## src/rtl/add_arbiter.sv

```systemverilog
// ============================================================================
// Module   : add_arbiter
// Purpose  : Two requesters share one N-bit ripple-carry adder through an
//            IDLE/EXEC/RESP handshake FSM. Define ADD_ARBITER_RR_EN for
//            round-robin tie-breaking; otherwise requester 0 has fixed priority.
// Revision : 1.0 - initial release
// ============================================================================
`default_nettype none

module add_arbiter #(
  parameter int N = 4
) (
  input  logic         clk,
  input  logic         rst,
  input  logic         req0_valid,
  input  logic [N-1:0] req0_a,
  input  logic [N-1:0] req0_b,
  output logic         req0_ready,
  input  logic         req1_valid,
  input  logic [N-1:0] req1_a,
  input  logic [N-1:0] req1_b,
  output logic         req1_ready,
  output logic         resp0_valid,
  input  logic         resp0_ready,
  output logic         resp1_valid,
  input  logic         resp1_ready,
  output logic [N:0]   resp_sum,
  output logic         busy
);

  localparam logic [1:0] c_IDLE = 2'd0;
  localparam logic [1:0] c_EXEC = 2'd1;
  localparam logic [1:0] c_RESP = 2'd2;

  logic [1:0]   r_state;
  logic [1:0]   w_next;
  logic [N-1:0] r_a;
  logic [N-1:0] r_b;
  logic         r_owner;
  logic [N:0]   r_sum;
  logic         w_prio1;
  logic         w_grant0;
  logic         w_grant1;
  logic         w_resp_done;
  logic [N:0]   w_carry;
  logic [N-1:0] w_sum_bits;

`ifdef ADD_ARBITER_RR_EN
  logic r_ptr;

  always_ff @(posedge clk) begin
    if (rst)
      r_ptr <= 1'b0;
    else if (w_resp_done)
      r_ptr <= ~r_ptr;
  end

  assign w_prio1 = r_ptr;
`else
  assign w_prio1 = 1'b0;
`endif

  // A lone requester always wins; the priority bit only settles ties.
  always_comb begin
    w_grant1 = 1'b0;
    w_grant0 = 1'b0;
    if (r_state == c_IDLE && !rst) begin
      w_grant1 = req1_valid && (!req0_valid || w_prio1);
      w_grant0 = req0_valid && !w_grant1;
    end
  end

  assign w_resp_done = (r_state == c_RESP) && (r_owner ? resp1_ready : resp0_ready);

  assign w_carry[0] = 1'b0;
  generate
    for (genvar gi = 0; gi < N; gi++) begin : g_rca
      assign w_sum_bits[gi]  = r_a[gi] ^ r_b[gi] ^ w_carry[gi];
      assign w_carry[gi + 1] = (r_a[gi] & r_b[gi]) | (w_carry[gi] & (r_a[gi] ^ r_b[gi]));
    end
  endgenerate

  always_ff @(posedge clk) begin
    if (rst)
      r_state <= c_IDLE;
    else
      r_state <= w_next;
  end

  always_comb begin
    w_next = r_state;
    case (r_state)
      c_IDLE:  if (w_grant0 || w_grant1) w_next = c_EXEC;
      c_EXEC:  w_next = c_RESP;
      c_RESP:  if (w_resp_done) w_next = c_IDLE;
      default: w_next = c_IDLE;
    endcase
  end

  always_ff @(posedge clk) begin
    if (rst) begin
      r_a     <= '0;
      r_b     <= '0;
      r_owner <= 1'b0;
      r_sum   <= '0;
    end else begin
      if (w_grant0 || w_grant1) begin
        r_a     <= w_grant1 ? req1_a : req0_a;
        r_b     <= w_grant1 ? req1_b : req0_b;
        r_owner <= w_grant1;
      end
      if (r_state == c_EXEC)
        r_sum <= {w_carry[N], w_sum_bits};
    end
  end

  always_comb begin
    req0_ready  = w_grant0;
    req1_ready  = w_grant1;
    resp0_valid = (r_state == c_RESP) && !r_owner;
    resp1_valid = (r_state == c_RESP) && r_owner;
    resp_sum    = r_sum;
    busy        = (r_state != c_IDLE);
  end

endmodule

`default_nettype wire
```

## config.mk

```make
export PLATFORM = ihp-sg13g2
export DESIGN_NAME = add_arbiter
export DESIGN_NICKNAME = d
export VERILOG_FILES = /design/src/rtl/add_arbiter.sv
export SDC_FILE = /design/constraint.sdc
export NUM_CORES = 1
export LEC_CHECK = 0
export BUFFER_PORTS_ARGS = -buffer_cell sg13g2_buf_1
export CAP_MARGIN = 10
export CORE_MARGIN = 24
export CORE_UTILIZATION = 38
export CTS_CLUSTER_DIAMETER = 200
export DETAILED_ROUTE_END_ITERATION = 12
export SETUP_SLACK_MARGIN = 0.5
export SLEW_MARGIN = 20
export SYNTH_ARGS = -nofsm -noshare
export SYNTH_HDL_FRONTEND = slang
export SYNTH_SLANG_ARGS = --single-unit
```

## constraint.sdc

```tcl
create_clock -name clk -period 1 [get_ports clk]
set_input_delay 0.1 -clock clk [delete_from_list [all_inputs] [get_ports clk]]
set_output_delay 0.1 -clock clk [all_outputs]
set_load 0.02 [all_outputs]
```

==> results of run 1 <==
[timing repair]
| action | CTS | global route |
|---|---|---|
| hold buffers | 0 | 0 |
| pin swaps | 5 | 3 |
| gates resized for setup | 27 | 15 |
| endpoints found under the setup margin | 26 | 26 |
| setup buffers | 18 | 3 |
[metal layers]
| metal | share of wire (%) | global-route usage, % |
|---|---|---|
| Metal4 | 3.9 | 0.374 |
| Metal5 | 0 | 0 |
| Metal3 | 42 | 6.19 |
| Metal2 | 54 | 11.0 |
[per-stage QoR]
step | setup TNS, ns | instance area [um2] | total power [mW] | setup WS, ns
after detailed placement | 0 | 2160 | 1.23 | 0.0533
after global routing | -0.660 | 2700 | 1.72 | -0.0788
final | -0.0155 | 2700 | 1.64 | -0.0155
after CTS | -0.0509 | 2570 | 1.60 | -0.0228
after floorplan | 0 | 1960 | 1.18 | 0.177
after global placement | 0 | 2160 | 1.23 | 0.0727
[registers in the layout, summed over array words and instances (netlist names)]
| signal | flops |
|---|---|
| r_a | 4 |
| r_b | 4 |
| r_owner | 1 |
| r_state | 2 |
| resp_sum | 5 |
[synth_stat cells, drive strengths merged]
library cell / number
a21o: 1
a21oi: 14
a221oi: 1
a22oi: 1
and2: 3
and4: 1
buf: 3
dfrbpq: 16
inv: 19
mux2: 8
nand2: 6
nand2b: 3
nand3: 3
nand3b: 1
nor2: 7
nor2b: 5
nor3: 2
nor4: 1
o21ai: 10
or2: 3
tiehi: 1
xnor2: 2
xor2: 3
[critical path, delay by kind of cell, from the launching register on]
kind / cells / cell delay, ns
AND/OR/NAND/NOR: 2 / 0.26
flip-flops: 1 / 0.20
AO/OA/AOI/OAI: 1 / 0.06
buffers and inverters: 3 / 0.24
multiplexers: 1 / 0.13
[power by group through the flow]
stage	sequential, mW	clock [mW]	combinational, mW
4_1_cts	0.978	0.289	0.329
5_1_grt	0.984	0.326	0.410
6_report	0.980	0.284	0.378
2_1_floorplan	0.991	0	0.186
3_3_place_gp	0.985	0	0.241
3_5_place_dp	0.988	0	0.247
[layout by cell type (no fill, tap or decap), types with 2 or more instances in the layout]
cell type / synthesis / final
buf_1: 0 / 39
inv_1: 19 / 17
buf_8: 2 / 16
tiehi: 1 / 16
dfrbpq_2: 0 / 11
o21ai_1: 10 / 10
buf_2: 0 / 10
mux2_1: 8 / 8
a21oi_2: 8 / 8
a21oi_1: 6 / 6
nor2_1: 7 / 5
nand2_1: 6 / 5
dfrbpq_1: 16 / 5
nor2b_2: 1 / 4
or2_1: 3 / 3
xor2_1: 3 / 3
nand3_1: 3 / 3
nand2b_1: 3 / 3
xnor2_1: 2 / 2
nor2_2: 0 / 2
and2_2: 0 / 2
[cells by family after synthesis]
group	Yosys count	share of synthesized area (%)
buf+inv	22	9.23
other cells	1	0.406
xor+xnor	5	4.06
simple gates	35	17.6
flops	16	43.8
mux	8	8.11
compound gates	27	16.7
[worst paths after layout]
path                                 from                    to  slack (ns)  depth (start not counted)
setup / recovery  r_state[0]$_SDFFE_PP0P_   r_a[0]$_SDFFE_PP0P_       -0.02                          7
hold / removal                 req1_valid  r_owner$_SDFFE_PP0P_        0.12                          3
setup reg to reg  r_state[0]$_SDFFE_PP0P_   r_a[0]$_SDFFE_PP0P_       -0.02                          7
hold reg to reg      r_owner$_SDFFE_PP0P_  r_owner$_SDFFE_PP0P_        0.35                          2
[cell type report]
class	instances	area [um2]	share of cell area, %
multi-input cells	75	869	32.2
flip-flops and latches	16	804	29.8
repair buffers	58	729	27.1
tie cells	16	116	4.31
inverters	19	111	4.10
clock buffers	8	67.1	2.49
==> flow_metrics.tcl, run 1 <==
set metrics [dict create \
    num_vias 932 \
    finalWirelength_mm 3.97 \
    min_path_type "input port to flop" \
    post-route-min-period_ns 1.02 \
    grt_pass1_vias 1021 \
    final_antenna_net_count 0 \
    cts_tree "built" \
    period_share_pct 102 \
    synth_top_area_share_pct 43.8 \
    cp_max_fo 2 \
    dp_hpwl_mm 2.86 \
    dieWidth_um 117 \
    row_count 17 \
    synth_area_leaders "dfrbpq_1 44%, mux2_1 8.1%, a21oi_2 6.5%, inv_1 5.8%, o21ai_1 5.1%" \
    worst_pin_slew_ns 0.158 \
    comb_power_share_pct 23.0 \
    fin_cells 192 \
    nWellTaps 0 \
    wl_metal4_um 155 \
    grt_antenna_before_repair 0 \
    fillers 239 \
    crit_arrival_ns 1.09 \
    violations "negative setup slack" \
    slew_headroom_pct 93.7 \
    drv_fanout 0 \
    cts_buffers 5 \
    cp-start-kind "flop" \
    area_growth_pct 50.7 \
    p_per_area_nw_per_um2 609 \
    drtIter0Drc 87 \
    slowest_stage "dfrbpq_2" \
    syn_area_um2 1790 \
    route.metal3.wl_mm 1.67 \
    postLayoutCoreUtil_pct 61.6 \
    clock_latency_ns 0.20 \
    grt_max_degree 9 \
    pwr-share-clk_pct 17.3 \
    grt_pass1_wl_mm 6.20 \
    die_y_um 117 \
    final_hold_viol_count 0 \
    skew_ns 0.00794 \
    synthDistinctLibCells 27 \
    rsz0062_at_grt "true" \
    fp.coreArea_um2 4380 \
    fin_nets 213 \
    p_sw_mw 0.352 \
    clk_path_buf_depth 2 \
    gp_congestion 0.538 \
    maxCapViolCount 0 \
    drive_above_1_share_pct 30.7 \
    clock.fmax_ghz 0.985 \
    metal2Wirelength_mm 2.14 \
    ys_ff_latch 16 \
    diodes 0 \
    setup_viol 1 \
    cp-end-kind "flop" \
    synthesis.instances 114 \
    synth_area_leader_cell "dfrbpq_1" \
    ir_drop_uv 5110 \
    start_util_pct 40.8 \
    path_cells "nor3_2, nand3b_1, buf_1, buf_1, buf_1, mux2_1, a21oi_2" \
    viasPerCell 4.85 \
    htreeDepth 2 \
    ioPinCount 32 \
    grt.total_usage_pct 4.22 \
    syn_avg_cell_area_um2 15.7 \
    drt_pre_antenna_iters 4 \
    place_inst 163 \
    maxSlewViolCount 0 \
    p_int_mw 1.29 \
    io_buffers 31 \
    drc 0 \
    cts_sinks 16 \
    status "finished, violations left" \
    power.leakage_nw 125 \
    cts_root_buf "buf_2" \
    slowest_delay_ns 0.20 \
    timing.hold.ws_ns 0.116 \
    fin_ws_ns -0.0155 \
    crit_required_ns 1.07 \
    wl_per_cell_um 20.7 \
    clkTransAtPathRegs_ns 0.06 \
    power_frac_seq_pct 59.7 \
    path_class "flop to flop" \
    yosysWarnings 1 \
    dieArea_um2 13600 \
    swShare_pct 21.4 \
    crit_path_frequent_cell "buf_1" \
    seq_area_frac_synth_pct 43.8 \
    overflow 0 \
]
(Power assumes the default switching activity.)
==> run 2: changes to the inputs <==
- CTS_BUF_LIST: default -> sg13g2_buf_16
- SKIP_CTS_REPAIR_TIMING: default -> 1
==> run 2 against run 1 <==
  * The run now ends clean
  * Maximum frequency increased by 10%
  * Critical path depth decreased by 2
  * Combinational power decreased by 13%
  * Global-route usage decreased by 0.54 points
  * Non-clock buffer count decreased by 8
  * Highest routed layer unchanged
==> flow_metrics.tcl, run 2 (synthesis results as in run 1) <==
set metrics [dict create \
    grt_pass1_wl_mm 5.49 \
    grt_pass1_vias 933 \
    drv_fanout 0 \
    setup-tns-final_ns 0 \
    wl_per_cell_um 19.8 \
    fp.coreArea_um2 4380 \
    rsz0062_at_grt "true" \
    power.leakage_nw 128 \
    setup_viol 0 \
    cp-start-kind "flop" \
    fin_area_um2 2690 \
    postLayoutCoreUtil_pct 61.5 \
    nWellTaps 0 \
    dp_slack_ns 0.0533 \
    drc 0 \
    start_util_pct 40.8 \
    num_vias 892 \
    gp_congestion 0.538 \
    slew_headroom_pct 91.5 \
    status "complete, no violations" \
    cts_sinks 16 \
    grt_max_degree 9 \
    cts_buffers 5 \
    io_buffers 31 \
    path_class "flop to flop" \
    slowest_delay_ns 0.23 \
    drtIter0Drc 49 \
    grt_antenna_before_repair 0 \
    largest_reg_flops 5 \
    fin_nets 205 \
    min_path_type "input port to flop" \
    viasPerCell 4.85 \
    dieWidth_um 117 \
    clkTransAtPathRegs_ns 0.02 \
    cp-end-kind "flop" \
    skew_ns 0.00138 \
    grt.total_usage_pct 3.68 \
    dp_hpwl_mm 2.86 \
    crit_required_ns 1.01 \
    drive_above_1_share_pct 28.3 \
    final_hold_viol_count 0 \
    period_share_pct 92.0 \
    final_cell_mix "34 x buf_1, 20 x inv_1, 16 x tiehi" \
    worst_pin_slew_ns 0.212 \
    fin_ws_ns 0.0802 \
    overflow 0 \
    maxCapViolCount 0 \
    htreeDepth 2 \
    dieArea_um2 13600 \
    ir_drop_uv 3990 \
    maxSlewViolCount 0 \
    crit_arrival_ns 0.93 \
    ioPinCount 32 \
    critPathTopFamily "simple AND/OR/NAND/NOR gates" \
    layout_commonest_cell "buf_1" \
    row_count 17 \
    cts_tree "built" \
    diodes 0 \
    post-route-min-period_ns 0.920 \
    clock_latency_ns 0.13 \
    clk_path_buf_depth 2 \
    cp_num_buf_inv 1 \
    cts_root_buf "buf_16" \
    die_y_um 117 \
    finalWirelength_mm 3.65 \
    path_cells "buf_2, nor2b_1, and2_1, a221oi_1, nor2_1" \
    cp_max_fo 5 \
    area_growth_pct 50.6 \
    drt_pre_antenna_iters 4 \
    place_area_um2 2160 \
    slowest_stage "nor2b_1" \
    clock.fmax_ghz 1.09 \
    p_per_area_nw_per_um2 848 \
    final_antenna_net_count 0 \
]
[run 2: area by class of cell]
| cell class | instances | area (um2) |
|---|---|---|
| clock inverters | 3 | 16.3 |
| fillers | 235 | 1690 |
| flip-flops and latches | 16 | 804 |
| repair buffers | 50 | 552 |
| inverters | 19 | 111 |
| tie cells | 16 | 116 |
| clock buffers | 5 | 227 |
| multi-input cells | 75 | 869 |
[run 2: worst paths after layout]
| kind | from | endpoint | slack (ns) | cells after the start |
|---|---|---|---|---|
| setup reg to reg | r_state[0]$_SDFFE_PP0P_ | resp_sum[2]$_SDFFE_PP0P_ | 0.08 | 5 |
| hold reg to reg | r_owner$_SDFFE_PP0P_ | r_owner$_SDFFE_PP0P_ | 0.33 | 2 |
| hold / removal | req1_valid | r_owner$_SDFFE_PP0P_ | 0.18 | 3 |
| setup / recovery | r_state[0]$_SDFFE_PP0P_ | resp_sum[2]$_SDFFE_PP0P_ | 0.08 | 5 |
[run 2: power by group]
group / switching (mW) / total (mW) / internal, mW
clock network: 0.233 / 0.968 / 0.735
logic: 0.154 / 0.329 / 0.175
registers: 0.0334 / 0.987 / 0.953
total: 0.421 / 2.28 / 1.86
[run 2: worst min-delay path, cell delays in order]
cell	delay (ns)
buf_1	0.07
a21oi_1	0.07
nor2b_1	0.03
[run 2: per-layer routing]
layer	GRT usage [%]	part of all wire [%]	wire length, um
Metal2	9.25	55	2020
Metal3	5.88	43	1580
Metal4	0	1.3	46
Metal5	0	0	0
[run 2: stage by stage]
step	hold slack, ns	std cells	power [mW]
2_1_floorplan	0.153	129	1.18
3_3_place_gp	0.285	163	1.23
3_5_place_dp	0.287	163	1.23
4_1_cts	0.174	171	2.21
5_1_grt	0.200	184	2.37
6_report	0.179	184	2.28
==> run 3: changes to the inputs <==
- clock period: 1 -> 0.9 ns (I/O delays scaled with it)
==> run 3 against run 2 <==
  * The flow now finishes with violations (negative setup slack)
  * Global-route usage down 0.10 points
  * Final cell count grew 4.9%
  * Critical path depth rose by 1
  * Setup slack lost 0.082 ns
  * Power grew 13%
  * Via count increased by 4.1%
  * Routed wire length is 4.0% lower
==> flow_metrics.tcl, run 3 (synthesis results as in run 1) <==
set metrics [dict create \
    power_frac_seq_pct 42.4 \
    maxSlewViolCount 0 \
    finalWirelength_mm 3.51 \
    area_growth_pct 56.3 \
    place_area_um2 2220 \
    dieArea_um2 13600 \
    overflow 0 \
    drc 0 \
    slowest_delay_ns 0.18 \
    period_share_pct 100 \
    grt_pass1_wl_mm 5.28 \
    row_count 17 \
    setup-tns-final_ns -0.00159 \
    ir_drop_uv 6630 \
    wl_per_cell_um 18.2 \
    violations "negative setup slack" \
    pwr-share-clk_pct 42.1 \
    power.leakage_nw 123 \
    slowest_stage "dfrbpq_2" \
    crit_arrival_ns 0.81 \
    seq_area_um2 804 \
    cp_num_buf_inv 4 \
    status "finished, violations left" \
    layout_commonest_cell "buf_1" \
    fillers 228 \
    fin_cells 193 \
    htreeDepth 2 \
    clkTransAtPathRegs_ns 0.02 \
    final_antenna_net_count 0 \
    cp-end-kind "output pin" \
    min_path_cells 3 \
    grt.total_usage_pct 3.58 \
    diodes 0 \
    ioPinCount 32 \
    num_vias 929 \
    final_cell_mix "41 x buf_1, 20 x inv_1, 16 x tiehi" \
    cp-start-kind "flop" \
    cts_buffers 5 \
    skew_ns 0.00190 \
    setup_viol 1 \
    fin_nets 214 \
    p_sw_mw 0.477 \
    r2r_cells 5 \
    clock_latency_ns 0.13 \
    fp.coreArea_um2 4380 \
    fin_area_um2 2800 \
    place_inst 170 \
    comb_power_share_pct 15.5 \
    crit_required_ns 0.81 \
    io_buffers 31 \
    p_per_area_nw_per_um2 921 \
    worst_pin_slew_ns 0.147 \
    post-route-min-period_ns 0.902 \
    dieWidth_um 117 \
    clock.fmax_ghz 1.11 \
    cp_max_fo 3 \
    drt_pre_antenna_iters 4 \
    dp_hpwl_mm 2.69 \
    critPathTopFamily "buffers and inverters" \
    drtIter0Drc 44 \
    path_cells "buf_1, buf_8, buf_8, nor2b_2, nor2b_2, buf_8" \
    drv_fanout 0 \
    min_path_type "input port to flop" \
    path_class "flop to output pin" \
    grt_max_degree 9 \
    largest_reg_flops 5 \
    gp_congestion 0.500 \
    final_hold_viol_count 0 \
    nWellTaps 0 \
    p_int_mw 2.10 \
    grt_antenna_before_repair 0 \
    rsz0062_at_grt "true" \
    multi_input_area_um2 867 \
    fin_ws_ns -0.00159 \
    cts_sinks 16 \
    grt_pass1_vias 891 \
    cts_tree "built" \
    maxCapViolCount 0 \
    cp.depth 6 \
    start_util_pct 40.8 \
    slew_headroom_pct 94.1 \
    viasPerCell 4.81 \
    swShare_pct 18.5 \
    drive_above_1_share_pct 28.0 \
    cts_root_buf "buf_16" \
    crit_path_frequent_cell "buf_8" \
    clk_path_buf_depth 2 \
    die_y_um 117 \
]
run 3: cell count changes in the layout (fill, tap and decap cells not counted):
cell	previous run	this run
buf_1	34	41
buf_4	0	1
nor2b_2	3	4
buf_2	5	4
nor2b_1	2	1
a21oi_1	5	6
buf_8	11	13
a21oi_2	9	8
run 3: power groups by stage:
stage                     Clock, mW  Combinational, mW  Sequential [mW]
after global routing           1.14              0.434             1.10
after global placement            0              0.282             1.09
after floorplan                   0              0.208             1.10
after detailed placement          0              0.287             1.09
final                          1.08              0.398             1.09
after CTS                      1.10              0.288             1.09
run 3: worst min-delay path: stages:
cell and delay (ns):
buf_1 0.08, a21oi_1 0.08, nor2b_1 0.03
run 3: area by class of cell:
cell class | instances | area share (%)
clock buffers | 5 | 8.11
flip-flops and latches | 16 | 28.7
inverters | 19 | 3.96
clock inverters | 3 | 0.584
repair buffers | 59 | 23.4
multi-input cells | 75 | 31.0
tie cells | 16 | 4.15
run 3: worst paths after layout:
check / start / to / slack [ns]
setup / recovery: r_state[0]$_SDFFE_PP0P_ / resp0_valid / -0.002
hold / removal: req1_valid / r_owner$_SDFFE_PP0P_ / 0.19
setup reg to reg: r_state[0]$_SDFFE_PP0P_ / r_a[1]$_SDFFE_PP0P_ / 0.02
hold reg to reg: resp_sum[1]$_SDFFE_PP0P_ / resp_sum[1]$_SDFFE_PP0P_ / 0.31
run 3: routing by layer:
layer   wire, um  global-route usage [%]
Metal5         0                       0
Metal4        90                       0
Metal3      1460                    5.83
Metal2      1950                    8.84
run 3: stage by stage:
stage / power (mW) / hold slack [ns] / util, % / setup slack [ns]
finish: 2.57 / 0.187 / 63.8 / -0.00159
global route: 2.67 / 0.214 / 63.8 / -0.0446
CTS: 2.48 / 0.174 / 56.3 / -0.0444
detailed placement: 1.38 / 0.297 / 50.7 / 0.00695
global placement: 1.37 / 0.283 / 50.7 / 0.0199
floorplan: 1.31 / 0.143 / - / 0.0767
